<file path="src/rtl/bg_pixel_fifo_if.sv">
// Background pixel FIFO <-> tile fetcher handshake.
//   push_valid_in  : fetcher row valid (driven by the fetcher)
//   push_pixels_in : DEPTH 2-bit color indices, element 0 is the leftmost pixel
//   empty_out      : FIFO holds no pixels (driven by the FIFO)
// Modports: master = fetcher side, slave = FIFO side.
interface bg_pixel_fifo_if #(
  parameter int DEPTH = 8
);
  logic                  push_valid_in;
  logic [DEPTH-1:0][1:0] push_pixels_in;
  logic                  empty_out;

  modport master (
    output push_valid_in,
    output push_pixels_in,
    input  empty_out
  );

  modport slave (
    input  push_valid_in,
    input  push_pixels_in,
    output empty_out
  );
endinterface

</file>
<file path="src/rtl/bg_pixel_fifo.sv">
// Background pixel FIFO sitting between the background tile fetcher and the
// LCD output stage. Accepts whole 8-pixel rows, drops the SCX fine-scroll
// pixels at the start of a line, then shifts one pixel per T-cycle out with a
// running X position and an end-of-line pulse.
//
// Ports:
//   clk_in, rst_in (sync, active high), tclk_in (T-cycle enable)
//   line_start_in, flush_in, stall_in, SCX_in[7:0] (bits [2:0] used)
//   push_if (slave)   : push_valid_in, push_pixels_in, empty_out
//   pixel_valid_out, pixel_out[1:0], X_out, line_done_out, overflow_out
//
// Optional build macro BG_PIXEL_FIFO_PALETTE_EN: adds BGP_in[7:0] and maps each
// output color index through it; otherwise pixel_out is the raw index.
//
// state   | meaning
// IDLE    | no popping, waiting for line_start_in
// DISCARD | popping SCX&7 fine-scroll pixels without output
// SHIFT   | popping visible pixels, X advancing
// DONE    | last visible pixel sent; pulse line_done_out, back to IDLE
module bg_pixel_fifo #(
  parameter int X_MAX = 160,
  parameter int DEPTH = 8
) (
  input  logic                         clk_in,
  input  logic                         rst_in,
  input  logic                         tclk_in,
  input  logic                         line_start_in,
  input  logic                         flush_in,
  input  logic                         stall_in,
  input  logic [7:0]                   SCX_in,
`ifdef BG_PIXEL_FIFO_PALETTE_EN
  input  logic [7:0]                   BGP_in,
`endif
  bg_pixel_fifo_if.slave               push_if,
  output logic                         pixel_valid_out,
  output logic [1:0]                   pixel_out,
  output logic [$clog2(X_MAX+1)-1:0]   X_out,
  output logic                         line_done_out,
  output logic                         overflow_out
);

  localparam int XW = $clog2(X_MAX+1);
  localparam int CW = $clog2(DEPTH+1);

  localparam logic [1:0] IDLE    = 2'd0;
  localparam logic [1:0] DISCARD = 2'd1;
  localparam logic [1:0] SHIFT   = 2'd2;
  localparam logic [1:0] DONE    = 2'd3;

  logic [1:0]            state_q, state_d;
  logic [CW-1:0]         count_q, count_d;
  logic [DEPTH-1:0][1:0] store_q, store_d;
  logic [2:0]            disc_q, disc_d;
  logic [XW-1:0]         x_q, x_d;
  logic                  pix_vld_q, pix_vld_d;
  logic [1:0]            pix_q, pix_d;
  logic                  done_q, done_d;
  logic                  ovf_q, ovf_d;
  logic                  push_ok, pop_en;
  logic [1:0]            color;

  // Only the fine-scroll bits of SCX matter here.
  logic unused_scx;
  assign unused_scx = ^SCX_in[7:3];

`ifdef BG_PIXEL_FIFO_PALETTE_EN
  assign color = BGP_in[{store_q[0], 1'b0} +: 2];
`else
  assign color = store_q[0];
`endif

  always_comb begin
    state_d   = state_q;
    count_d   = count_q;
    store_d   = store_q;
    disc_d    = disc_q;
    x_d       = x_q;
    pix_vld_d = 1'b0;
    pix_d     = pix_q;
    done_d    = 1'b0;
    ovf_d     = ovf_q;
    push_ok   = 1'b0;
    pop_en    = 1'b0;

    if (tclk_in) begin
      if (line_start_in) begin
        // New line wins over everything; a same-edge push is dropped.
        count_d = '0;
        x_d     = '0;
        disc_d  = SCX_in[2:0];
        state_d = (SCX_in[2:0] != 3'd0) ? DISCARD : SHIFT;
      end else begin
        // Flush empties the FIFO before the push is considered.
        push_ok = push_if.push_valid_in && ((count_q == '0) || flush_in);
        pop_en  = ((state_q == DISCARD) || (state_q == SHIFT)) &&
                  (count_q != '0) && !stall_in && !flush_in;

        if (push_if.push_valid_in && !push_ok)
          ovf_d = 1'b1;

        if (push_ok) begin
          store_d = push_if.push_pixels_in;
          count_d = CW'(DEPTH);
        end else if (flush_in) begin
          count_d = '0;
        end else if (pop_en) begin
          for (int i = 0; i < DEPTH-1; i++)
            store_d[i] = store_q[i+1];
          store_d[DEPTH-1] = 2'd0;
          count_d = count_q - 1'b1;
        end

        case (state_q)
          DISCARD: begin
            if (pop_en) begin
              disc_d = disc_q - 3'd1;
              if (disc_q == 3'd1)
                state_d = SHIFT;
            end
          end
          SHIFT: begin
            if (pop_en) begin
              pix_vld_d = 1'b1;
              pix_d     = color;
              x_d       = x_q + 1'b1;
              if (x_q == XW'(X_MAX-1))
                state_d = DONE;
            end
          end
          DONE: begin
            done_d  = 1'b1;
            state_d = IDLE;
          end
          default: ;
        endcase
      end
    end
  end

  always_ff @(posedge clk_in) begin
    if (rst_in) begin
      state_q   <= IDLE;
      count_q   <= '0;
      store_q   <= '0;
      disc_q    <= '0;
      x_q       <= '0;
      pix_vld_q <= 1'b0;
      pix_q     <= 2'd0;
      done_q    <= 1'b0;
      ovf_q     <= 1'b0;
    end else begin
      state_q   <= state_d;
      count_q   <= count_d;
      store_q   <= store_d;
      disc_q    <= disc_d;
      x_q       <= x_d;
      pix_vld_q <= pix_vld_d;
      pix_q     <= pix_d;
      done_q    <= done_d;
      ovf_q     <= ovf_d;
    end
  end

  assign push_if.empty_out = (count_q == '0);
  assign pixel_valid_out   = pix_vld_q;
  assign pixel_out         = pix_q;
  assign X_out             = x_q;
  assign line_done_out     = done_q;
  assign overflow_out      = ovf_q;

endmodule

</file>
<file path="src/flat_wrapper.sv">
// flat-port wrapper written by rule: the top's interface ports become plain ports
module bg_pixel_fifo_flat 
#(
  parameter int X_MAX = 160,
  parameter int DEPTH = 8
)
  (clk_in, rst_in, tclk_in, line_start_in, flush_in, stall_in, SCX_in, pixel_valid_out, pixel_out, X_out, line_done_out, overflow_out, push_if_push_valid_in, push_if_push_pixels_in, push_if_empty_out);
  bg_pixel_fifo_if #(.DEPTH(DEPTH)) push_if_i ();
  input  logic clk_in;
  input  logic rst_in;
  input  logic tclk_in;
  input  logic line_start_in;
  input  logic flush_in;
  input  logic stall_in;
  input  logic [7:0] SCX_in;
  output logic pixel_valid_out;
  output logic [1:0] pixel_out;
  output logic [$clog2(X_MAX+1)-1:0] X_out;
  output logic line_done_out;
  output logic overflow_out;
  input wire logic [$bits(push_if_i.push_valid_in)-1:0] push_if_push_valid_in;
  input wire logic [$bits(push_if_i.push_pixels_in)-1:0] push_if_push_pixels_in;
  output wire logic [$bits(push_if_i.empty_out)-1:0] push_if_empty_out;
  assign push_if_i.push_valid_in = push_if_push_valid_in;
  assign push_if_i.push_pixels_in = push_if_push_pixels_in;
  assign push_if_empty_out = push_if_i.empty_out;
  bg_pixel_fifo #(.X_MAX(X_MAX), .DEPTH(DEPTH)) u_core (.clk_in(clk_in), .rst_in(rst_in), .tclk_in(tclk_in), .line_start_in(line_start_in), .flush_in(flush_in), .stall_in(stall_in), .SCX_in(SCX_in), .push_if(push_if_i), .pixel_valid_out(pixel_valid_out), .pixel_out(pixel_out), .X_out(X_out), .line_done_out(line_done_out), .overflow_out(overflow_out));
endmodule
</file>
<file path="config.mk">
export PLATFORM = asap7
export DESIGN_NAME = bg_pixel_fifo_flat
export DESIGN_NICKNAME = d
export VERILOG_FILES = /design/src/rtl/bg_pixel_fifo_if.sv /design/src/rtl/bg_pixel_fifo.sv /design/src/flat_wrapper.sv
export SDC_FILE = /design/constraint.sdc
export NUM_CORES = 1
export LEC_CHECK = 0
export BUFFER_PORTS_ARGS = -buffer_cell BUFx2_ASAP7_75t_R
export CAP_MARGIN = 20
export CORE_MARGIN = 1.2
export CORE_UTILIZATION = 42
export CORNER = BC
export CTS_CLUSTER_DIAMETER = 30
export DETAILED_ROUTE_END_ITERATION = 6
export GPL_ROUTABILITY_DRIVEN = 0
export SETUP_SLACK_MARGIN = 30.0
export SLEW_MARGIN = 20
export SYNTH_ARGS = -nofsm -noshare
export SYNTH_HDL_FRONTEND = slang
export SYNTH_SLANG_ARGS = --single-unit
</file>
<file path="constraint.sdc">
# times in ps, capacitances in fF
create_clock -name clk_in -period 240 [get_ports clk_in]
set_input_delay 0 -clock clk_in [delete_from_list [all_inputs] [get_ports clk_in]]
set_output_delay 0 -clock clk_in [all_outputs]
set_load 5 [all_outputs]
</file>
# Yosys cells after proc, flatten, opt, wreduce, memory -nomap -nowiden
# Cells that the tools add are included.
dict set report classes {
  add_sub_neg 3
  mul 0
  div 0
  n_lt_le_gt_ge 0
  eq_ne 10
  shift 0
  mux 22
  bitwise_logic 3
  reduce_logical 28
}
# operator n
set ops {}
lappend ops {{$mux W16} 3}
lappend ops {{$mux W8} 3}
lappend ops {{$mux W4} 4}
lappend ops {{$mux W2} 6}
lappend ops {{$ne A3 B3 Y1 const B} 4}
lappend ops {{$reduce_bool A4 Y1} 3}
lappend ops {{$mux W3} 3}
lappend ops {{$reduce_and A3 Y1} 3}
lappend ops {{$add A8 B1 Y8 const B} 1}
lappend ops {{$eq A8 B8 Y1 const B} 1}
lappend ops {{$reduce_and A4 Y1} 2}
lappend ops {{$reduce_bool A2 Y1} 4}
lappend ops {{$pmux W2 S3} 1}
lappend ops {{$reduce_and A6 Y1} 1}
lappend ops {{$logic_and A1 B1 Y1} 5}
lappend ops {{$eq A2 B2 Y1 const B} 2}
lappend ops {{$logic_not A4 Y1} 1}
lappend ops {{$reduce_or A4 Y1} 1}
lappend ops {{$sub A4 B1 Y4 const B} 1}
lappend ops {{$eq A3 B1 Y1 const B} 1}
lappend ops {{$logic_not A1 Y1} 3}
lappend ops {{$not A1 Y1} 3}
lappend ops {{$reduce_bool A3 Y1} 1}
lappend ops {{$reduce_or A3 Y1} 1}
lappend ops {{other kinds (6)} 8}
dict set report totals {
  ff_bits 38
  latch_bits 0
  mem_bits_rw 0
  romBits 0
  inputBits 31
  output_inout_bits 14
  elab_cells 82
  mem_count 0
}

# Logic depth before layout (Yosys ltp)
# Gate-level depths: netlist (run 1).
dict set report logic_depth {
  ltp_word 9
  depth_mapped 8
  depth_no_buf 5
}

# Worst setup path after synthesis (run 1)
# Ideal clock, no wire load.
dict set report synth_timing {
  kind {reg-to-reg}
  from {register u_core.count_q[0]}
  to {register u_core.x_q[6], in the netlist u_core.X_out[6]}
  setup_ps 13.9
  arrival_ps 196.8
  path_slack_ps 29.2
  path_stages_with_launch 8
  synth_period_minus_slack_ps 210.8
  cell_sequence {DFFHQNx1 AND4x2 BUFx6f OR5x2 OR2x2 BUFx6f OR4x1 AOI21x1}
}
dict set report synth_via {
  elab_chain_len 6
}
# item line
set synth_rtl {}
lappend synth_rtl {{start: declaration} bg_pixel_fifo.sv:51} ;# logic [CW-1:0] count_q, count_d;
lappend synth_rtl {{start signal: assignment} bg_pixel_fifo.sv:153} ;# count_q <= count_d;
lappend synth_rtl {{$reduce_bool A4 Y1} bg_pixel_fifo.sv:96} ;# (count_q != '0) && !stall_in && !flush_in;
lappend synth_rtl {{$logic_and A1 B1 Y1} bg_pixel_fifo.sv:95} ;# pop_en = ((state_q == DISCARD) || (state_q == SHIFT)) &&
lappend synth_rtl {{$logic_and A1 B1 Y1 (2 in series)} bg_pixel_fifo.sv:96}
lappend synth_rtl {{$reduce_bool A2 Y1 (no source line)} n/a}
lappend synth_rtl {{$reduce_and A3 Y1 (no source line)} n/a}
lappend synth_rtl {{end signal: assignment} bg_pixel_fifo.sv:146} ;# x_q <= '0;
lappend synth_rtl {{end signal: assignment} bg_pixel_fifo.sv:156} ;# x_q <= x_d;
lappend synth_rtl {{end: declaration} bg_pixel_fifo.sv:54} ;# logic [XW-1:0] x_q, x_d;
# No other way between the ends.
# A chain may end at the register's enable or synchronous reset.

# Final worst setup path (run 1)
dict set report layout_timing {
  from {register u_core.count_q[1]}
  to {register u_core.x_q[7], in the netlist u_core.X_out[7]}
}
# The elaborated chain is that of the path after synthesis.

==> summary.md, run 1 <==
| Metric | Value |
|---|---|
| Outcome | completed |
| # Max-Cap Violations | 0 |
| Top cells by area, synth | DFFHQNx1 35%, AOI211x1 7.8%, OA211x2 7.8% |
| Yosys top cell area share | 35.3% |
| Wire length per cell | 1.56 um |
| Synth Cell Area | 31.4 sq um |
| Worst R2R Start | u_core.count_q[1] |
| Avg Cell Area, Syn | 0.129 sq um |
| RSZ-0062 raised after global routing | false |
| CTS tree | done |
| Largest net degree at the start of global routing | 29 |
| Arrival time worst endpoint | around 230 ps |
| Clock root cell | BUFx2 |
| DRT M2 WL | 264 um |
| Worst-path clk slew | about 27 ps |
| Post-Synthesis Cells | 243 |
| F_max | approximately 4.9 GHz |
| Fraction of registers with async set/reset | 0% |
| Yosys warnings | 1 |
| Fraction of layout cells with a size suffix above 1 | between 40 and 50% |
| Hold Crit Endpoint | u_core.store_q[8] |
| Drt pass-1 iters | 4 |
| M4 Wirelength | 39 um |
| Placed Area | between 30 and 40 sq um |
| Ports | 45 |
| Hold path depth | 5 |
| Synth area leader | DFFHQNx1 |
| I/O Buffers | 39 |
| Core area | between 70 and 80 sq um |
| Slew margin rel. | between 70% and 80% |
| H-tree depth | 2 |
| GRT Total Usage | between 6 and 7% |
| # setup viols final | 0 |
| Drt total wl | about 600 um |
| Worst-path fanout max | 8 |
| Mapped Nets | 274 |
| HP Class | input port to register |
| Layout area overhead | 23.4% |
| Die Width | roughly 11 um |
| Die Y | approximately 11 um |
| First-pass GRT wire length | between 1000 and 1500 um |
| Startpoint class of the critical path | register |
| CTS buffer count | 5 |
| Die area | between 100 and 150 sq um |
| Hpwl dp | ~420 um |
| CTS sink cnt | 38 |
| Clk Latency, worst-skew pair | a little under 40 ps |
| Worst-case clock buffer depth | 2 |
| Pwr dens | around 12,000 mW/mm^2 |
| Fillers | around 420 |
| WL M3 | 265 um |
| Antenna diodes | 0 |
| Initial Utilization | roughly 44% |
| Multi-input logic area | between 15 and 20 sq um |
| Total grt overflow | 0 |
| Seq. cell area | around 11 sq um |
| Top-count cell post-synth | DFFHQNx1 |
| #FFs+latches synth | 38 |
| Worst endpoint required time | around 270 ps |
| Starting DRT DRC Count | 80 |
| Crit. End Element | register |
| HP Start | push_if_push_pixels_in[8] |
| DRC | 0 |
| Nets | roughly 350 |
| Leak | 22.9 nW |
| Slack of the worst reg-to-reg path | between 30 and 40 ps |
| R2R Path End | u_core.X_out[7] |
| Pre-CTS WS | 29.4 ps |
| Crit Path Category | register to register |
| Max Slew Vio Count | 0 |
| Final min period | just over 200 ps |
| Via Count | about 2,400 |
| Vias in the first global route | about 2,300 |
| DR top layer | M5 |
| Post-route clock period utilization | between 80% and 90% |
| Main synth FF type | DFFHQNx1 |
| Via density | between 6 and 7 |
| Cell variety after synth | 31 |
| Final Skew | around 3.2 ps |
| Register area share after synthesis | between 30% and 40% |
| Top cells by count, synth | 38 x DFFHQNx1, 29 x INVx1, 21 x NAND2x1, 21 x OA211x2 |
| Max VDD drop | 0.00389 V |
| Placed Cells | 332 |
| Finished Layout Cells | 380 |
| Antenna Violating Nets Remaining | 0 |
| Final instance area | between 30 and 40 sq um |
| Final hold violations | 0 |
| Rows | 31 |
| Final worst-path setup slack | roughly 38 ps |
| Setup total negative slack | 0 ps |
| Reg2Reg Depth | 5 |
| Least-Margin Pin Slew | 87.5 ps |
kinds of logic (layout without fill, tap and decap cells):
family	after synthesis	in the layout	synth area share, %
compound gates	81	81	31.6
buf+inv	47	122	9.34
flops	38	38	35.3
xor+xnor	2	2	1.07
simple gates	75	75	22.7
repair_timing:
action                                 in CTS  in global routing
endpoints found under the hold margin      33                  3
gates resized for setup                     1                  1
setup buffers                               3                  2
setup endpoints to repair                   4                 15
pin swaps                                   0                  1
hold buffers                               33                  3
cell usage in the layout, fill, tap and decap left out, types with 6 or more instances in the layout:
cell,count
DFFHQNx1,37
OA21x2,6
OR3x1,9
OA211x2,21
OR4x1,7
AOI21x1,13
BUFx2,80
OAI21x1,6
NAND2x1,21
NOR2x1,13
BUFx3,9
AOI211x1,14
AO21x1,14
INVx1,29
power by group:
part / switching (mW) / leakage, nW / internal [mW] / total (mW)
sequential: 0.00706 / 6.27 / 0.250 / 0.257
combinational: 0.0530 / 16.3 / 0.0492 / 0.102
clock: 0.0806 / 0.353 / 0.0406 / 0.121
total: 0.141 / 22.9 / 0.340 / 0.480
how the worst max path moves through the flow:
stage	startpoint	to	slack (ps)	cells past startpoint
after CTS	u_core.count_q[1]	u_core.X_out[6]	32	5
after floorplan	u_core.state_q[0]	u_core.X_out[6]	33	6
after global placement	u_core.state_q[0]	u_core.X_out[4]	30	5
after detailed placement	u_core.state_q[0]	u_core.X_out[6]	29	5
after global routing	u_core.count_q[3]	u_core.store_q[3]	33	5
final	u_core.count_q[1]	u_core.X_out[7]	38	5
state kept, by name (all words and copies together), names as in the netlist:
signal,flops
u_core.store_q,14
u_core.pixel_out,2
u_core.X_out,8
u_core.count_q,4
u_core.state_q,2
u_core.overflow_out,1
u_core.disc_q,3
u_core.line_done_out,1
u_core.pixel_valid_out,1
u_core.color,2
critical path, stage by stage (launching register included):
cell and delay, ps:
DFFHQNx1 50, AND4x2 26, OR5x2 45, OR4x2 33
OA211x2 28, NOR2x1 7
per-layer routing:
layer | global-route usage (%) | up-vias
M2 | 14.8 | 1306
M4 | 2.03 | 24
M1 | - | 1013
M3 | 11.0 | 86
M5 | 2.00 | 0
M7 | 0 | -
M6 | 0 | 0
through the flow:
| step | hold WS, ps | utilization, % | total power [mW] |
|---|---|---|---|
| final | 1.82 | 53.9 | 0.480 |
| after global routing | 0.174 | 53.9 | 0.497 |
| after CTS | 0.286 | 53.2 | 0.480 |
| after detailed placement | 17.4 | 48.7 | 0.352 |
| after global placement | 17.5 | 48.7 | 0.352 |
| after floorplan | 0.129 | - | 0.338 |
layout make-up:
| type | count | area share [%] |
|---|---|---|
| tap | 62 | 4.67 |
| clock buffer | 6 | 1.24 |
| multi-input combinational | 158 | 45.1 |
| timing repair buffer | 86 | 16.9 |
| inverter | 29 | 3.27 |
| sequential | 38 | 28.6 |
| clock inverter | 1 | 0.188 |
Note: power is estimated with default switching activity, not from simulation.
==> run 2: changes to the inputs <==
Clock period 240 ps to 190 ps, I/O delays scaled along.
==> run 2 against run 1 <==
  * The flow now finishes with violations (negative setup slack)
  * Final cell count grew 12%
  * Via count grew 14%
  * Worst setup slack got worse by 39 ps
  * Critical path type unchanged
  * Highest routed layer unchanged
==> summary.md, run 2 (synthesis results as in run 1) <==
| Metric | Value |
|---|---|
| Core area | 71.9 sq um (unchanged) |
| First-pass GRT wire length | 1160 um (+16%) |
| Fillers | 411 (-2.4%) |
| H-tree depth | 2 (unchanged) |
| Clk Latency, worst-skew pair | 40 ps (+2 ps) |
| Worst hold margin | 0.713 ps (-1.11 ps) |
| Clock root cell | BUFx2 |
| Largest net degree at the start of global routing | 15 (-48%) |
| Final hold violations | 0 (unchanged) |
| Total Power Consumption | 0.662 mW (+38%) |
| Leak | 29.0 nW (+27%) |
| Worst endpoint required time | 222 ps (-46 ps) |
| Hpwl dp | 476 um (+14%) |
| I/O Buffers | 39 (unchanged) |
| Die Y | 11.0 um (unchanged) |
| Commonest non-fill, non-tap cell in the layout | BUFx2 |
| # Max-Cap Violations | 0 (unchanged) |
| F_max | 5.22 GHz (+5.5%) |
| Nets | 393 (+13%) |
| Via Count | 2,771 (+14%) |
| Max VDD drop | 0.00438 V (+12%) |
| CP max stage delay | 49 ps (about the same) |
| Final min period | 192 ps (-10.5 ps) |
| Layout area overhead | 39.7% |
| Final worst-path setup slack | -1.59 ps (-39.5 ps) |
| Worst-path fanout max | 6 (-2) |
| Die area | 122 sq um (unchanged) |
| Starting DRT DRC Count | 60 (-25%) |
| Drt pass-1 iters | 2 (-2) |
| Setup total negative slack | -6.90 ps (-6.90 ps) |
| Post-route clock period utilization | 101% (+17 points) |
| Placed Cells | 352 (+6.0%) |
| Worst-case clock buffer depth | 2 (unchanged) |
| HP Class | input port to register |
| Via density | 6.52 (+2.0%) |
| Reg2Reg Depth | 6 (+1) |
| DRC | 0 (unchanged) |
| Critical Path, Cell by Cell | XNOR2x1 > OR5x2 > OR2x6 > BUFx6f > NAND2x1 > OA211x2 |
| Fin util | 61.0% (+7.1 points) |
| Initial Utilization | 43.7% (unchanged) |
| Fraction of layout cells with a size suffix above 1 | 52.3% (+9.9 points) |
| Vias in the first global route | 2,660 (+15%) |
| Final instance area | 43.8 sq um (+13%) |
| Crit Path Category | register to register |
| Antenna diodes | 0 (unchanged) |
| Worst-path clk slew | 29 ps (+3 ps) |
| GRT Total Usage | 7.20% (+1.1 points) |
| Arrival time worst endpoint | 223 ps (-6 ps) |
| Pre-CTS WS | -3.94 ps (-33.4 ps) |
| CTS buffer count | 5 (unchanged) |
| Startpoint class of the critical path | register |
| Rows | 31 (unchanged) |
| Final Skew | 4.20 ps (+1.03 ps) |
| Ports | 45 (unchanged) |
| Die Width | 11.0 um (unchanged) |
| Least-Margin Pin Slew | 64.8 ps (-22.7 ps) |
| RSZ-0062 raised after global routing | true |
| Antenna Violating Nets Remaining | 0 (unchanged) |
| Total grt overflow | 0 (unchanged) |
| CTS tree | done |
| Placed Area | 37.3 sq um (+6.4%) |
| Drt total wl | 719 um (+21%) |
| Wire length per cell | 1.69 um (+8.4%) |
| Slew margin rel. | 79.7% (+7.1 points) |
| Max reg flops | 14 (unchanged) |
| Critical Path Slowest Stage Cell | DFFHQNx2 |
| Failing checks | negative setup slack |
| Most frequent cells in the layout | 91 x BUFx2, 37 x DFFHQNx1, 29 x BUFx3 |
| Hold path depth | 5 (unchanged) |
| CTS sink cnt | 38 (unchanged) |
| # setup viols final | 5 (+5) |
| Finished Layout Cells | 425 (+12%) |
| Outcome | finished with violations |
| Pwr dens | 15,100 mW/mm^2 (+22%) |
| Top reg by flops | u_core.store_q |
| Crit. End Element | register |
| Max Slew Vio Count | 0 (unchanged) |
## run 2: final timing paths
kind / start / endpoint / slack (ps)
worst min register to register: u_core.overflow_out / u_core.overflow_out / 37
worst max-delay path: u_core.state_q[0] / u_core.pixel_out[0] / -2
worst max register to register: u_core.state_q[0] / u_core.pixel_out[0] / -2
worst min-delay path: push_if_push_pixels_in[0] / u_core.color[0] / 0.7
## run 2: critical path, delay by kind of cell, from the launching register on
family / cells / cell delay [ps]
compound gates: 1 / 20
simple gates: 3 / 79
buf+inv: 1 / 14
xor+xnor: 1 / 19
flops: 1 / 49
## run 2: final cells by class
cell class              instances  area, sq um  share of cell area, %
inverters                      29         1.28                   2.93
clock inverters                 2        0.146                  0.333
well taps                      62         1.81                   4.12
multi-input cells             159         18.2                   41.5
repair buffers                129         10.8                   24.7
flip-flops and latches         38         11.1                   25.3
clock buffers                   6        0.481                   1.10
## run 2: timing repair
item	4_1_cts	5_1_grt
setup buffers	11	3
endpoints found under the hold margin	26	5
gates cloned	3	1
resized for setup	19	7
pin swaps	28	24
hold buffers	42	5
endpoints found under the setup margin	37	38
## run 2: per-layer routing
metal | global-route usage [%] | routed length (um) | share of wire [%] | vias up
M4 | 1.80 | 53 | 7.4 | 29
M7 | 0 | 0 | 0 | -
M5 | 3.38 | 35 | 4.9 | 0
M3 | 13.2 | 329 | 46 | 143
M2 | 17.0 | 300 | 42 | 1495
M1 | - | - | - | 1104
M6 | 0 | 0 | 0 | 0
## run 2: power breakdown
part,internal [mW],total [mW],switching [mW]
combinational,0.0908,0.172,0.0815
sequential,0.316,0.324,0.00848
clock,0.0544,0.165,0.111
total,0.461,0.662,0.201
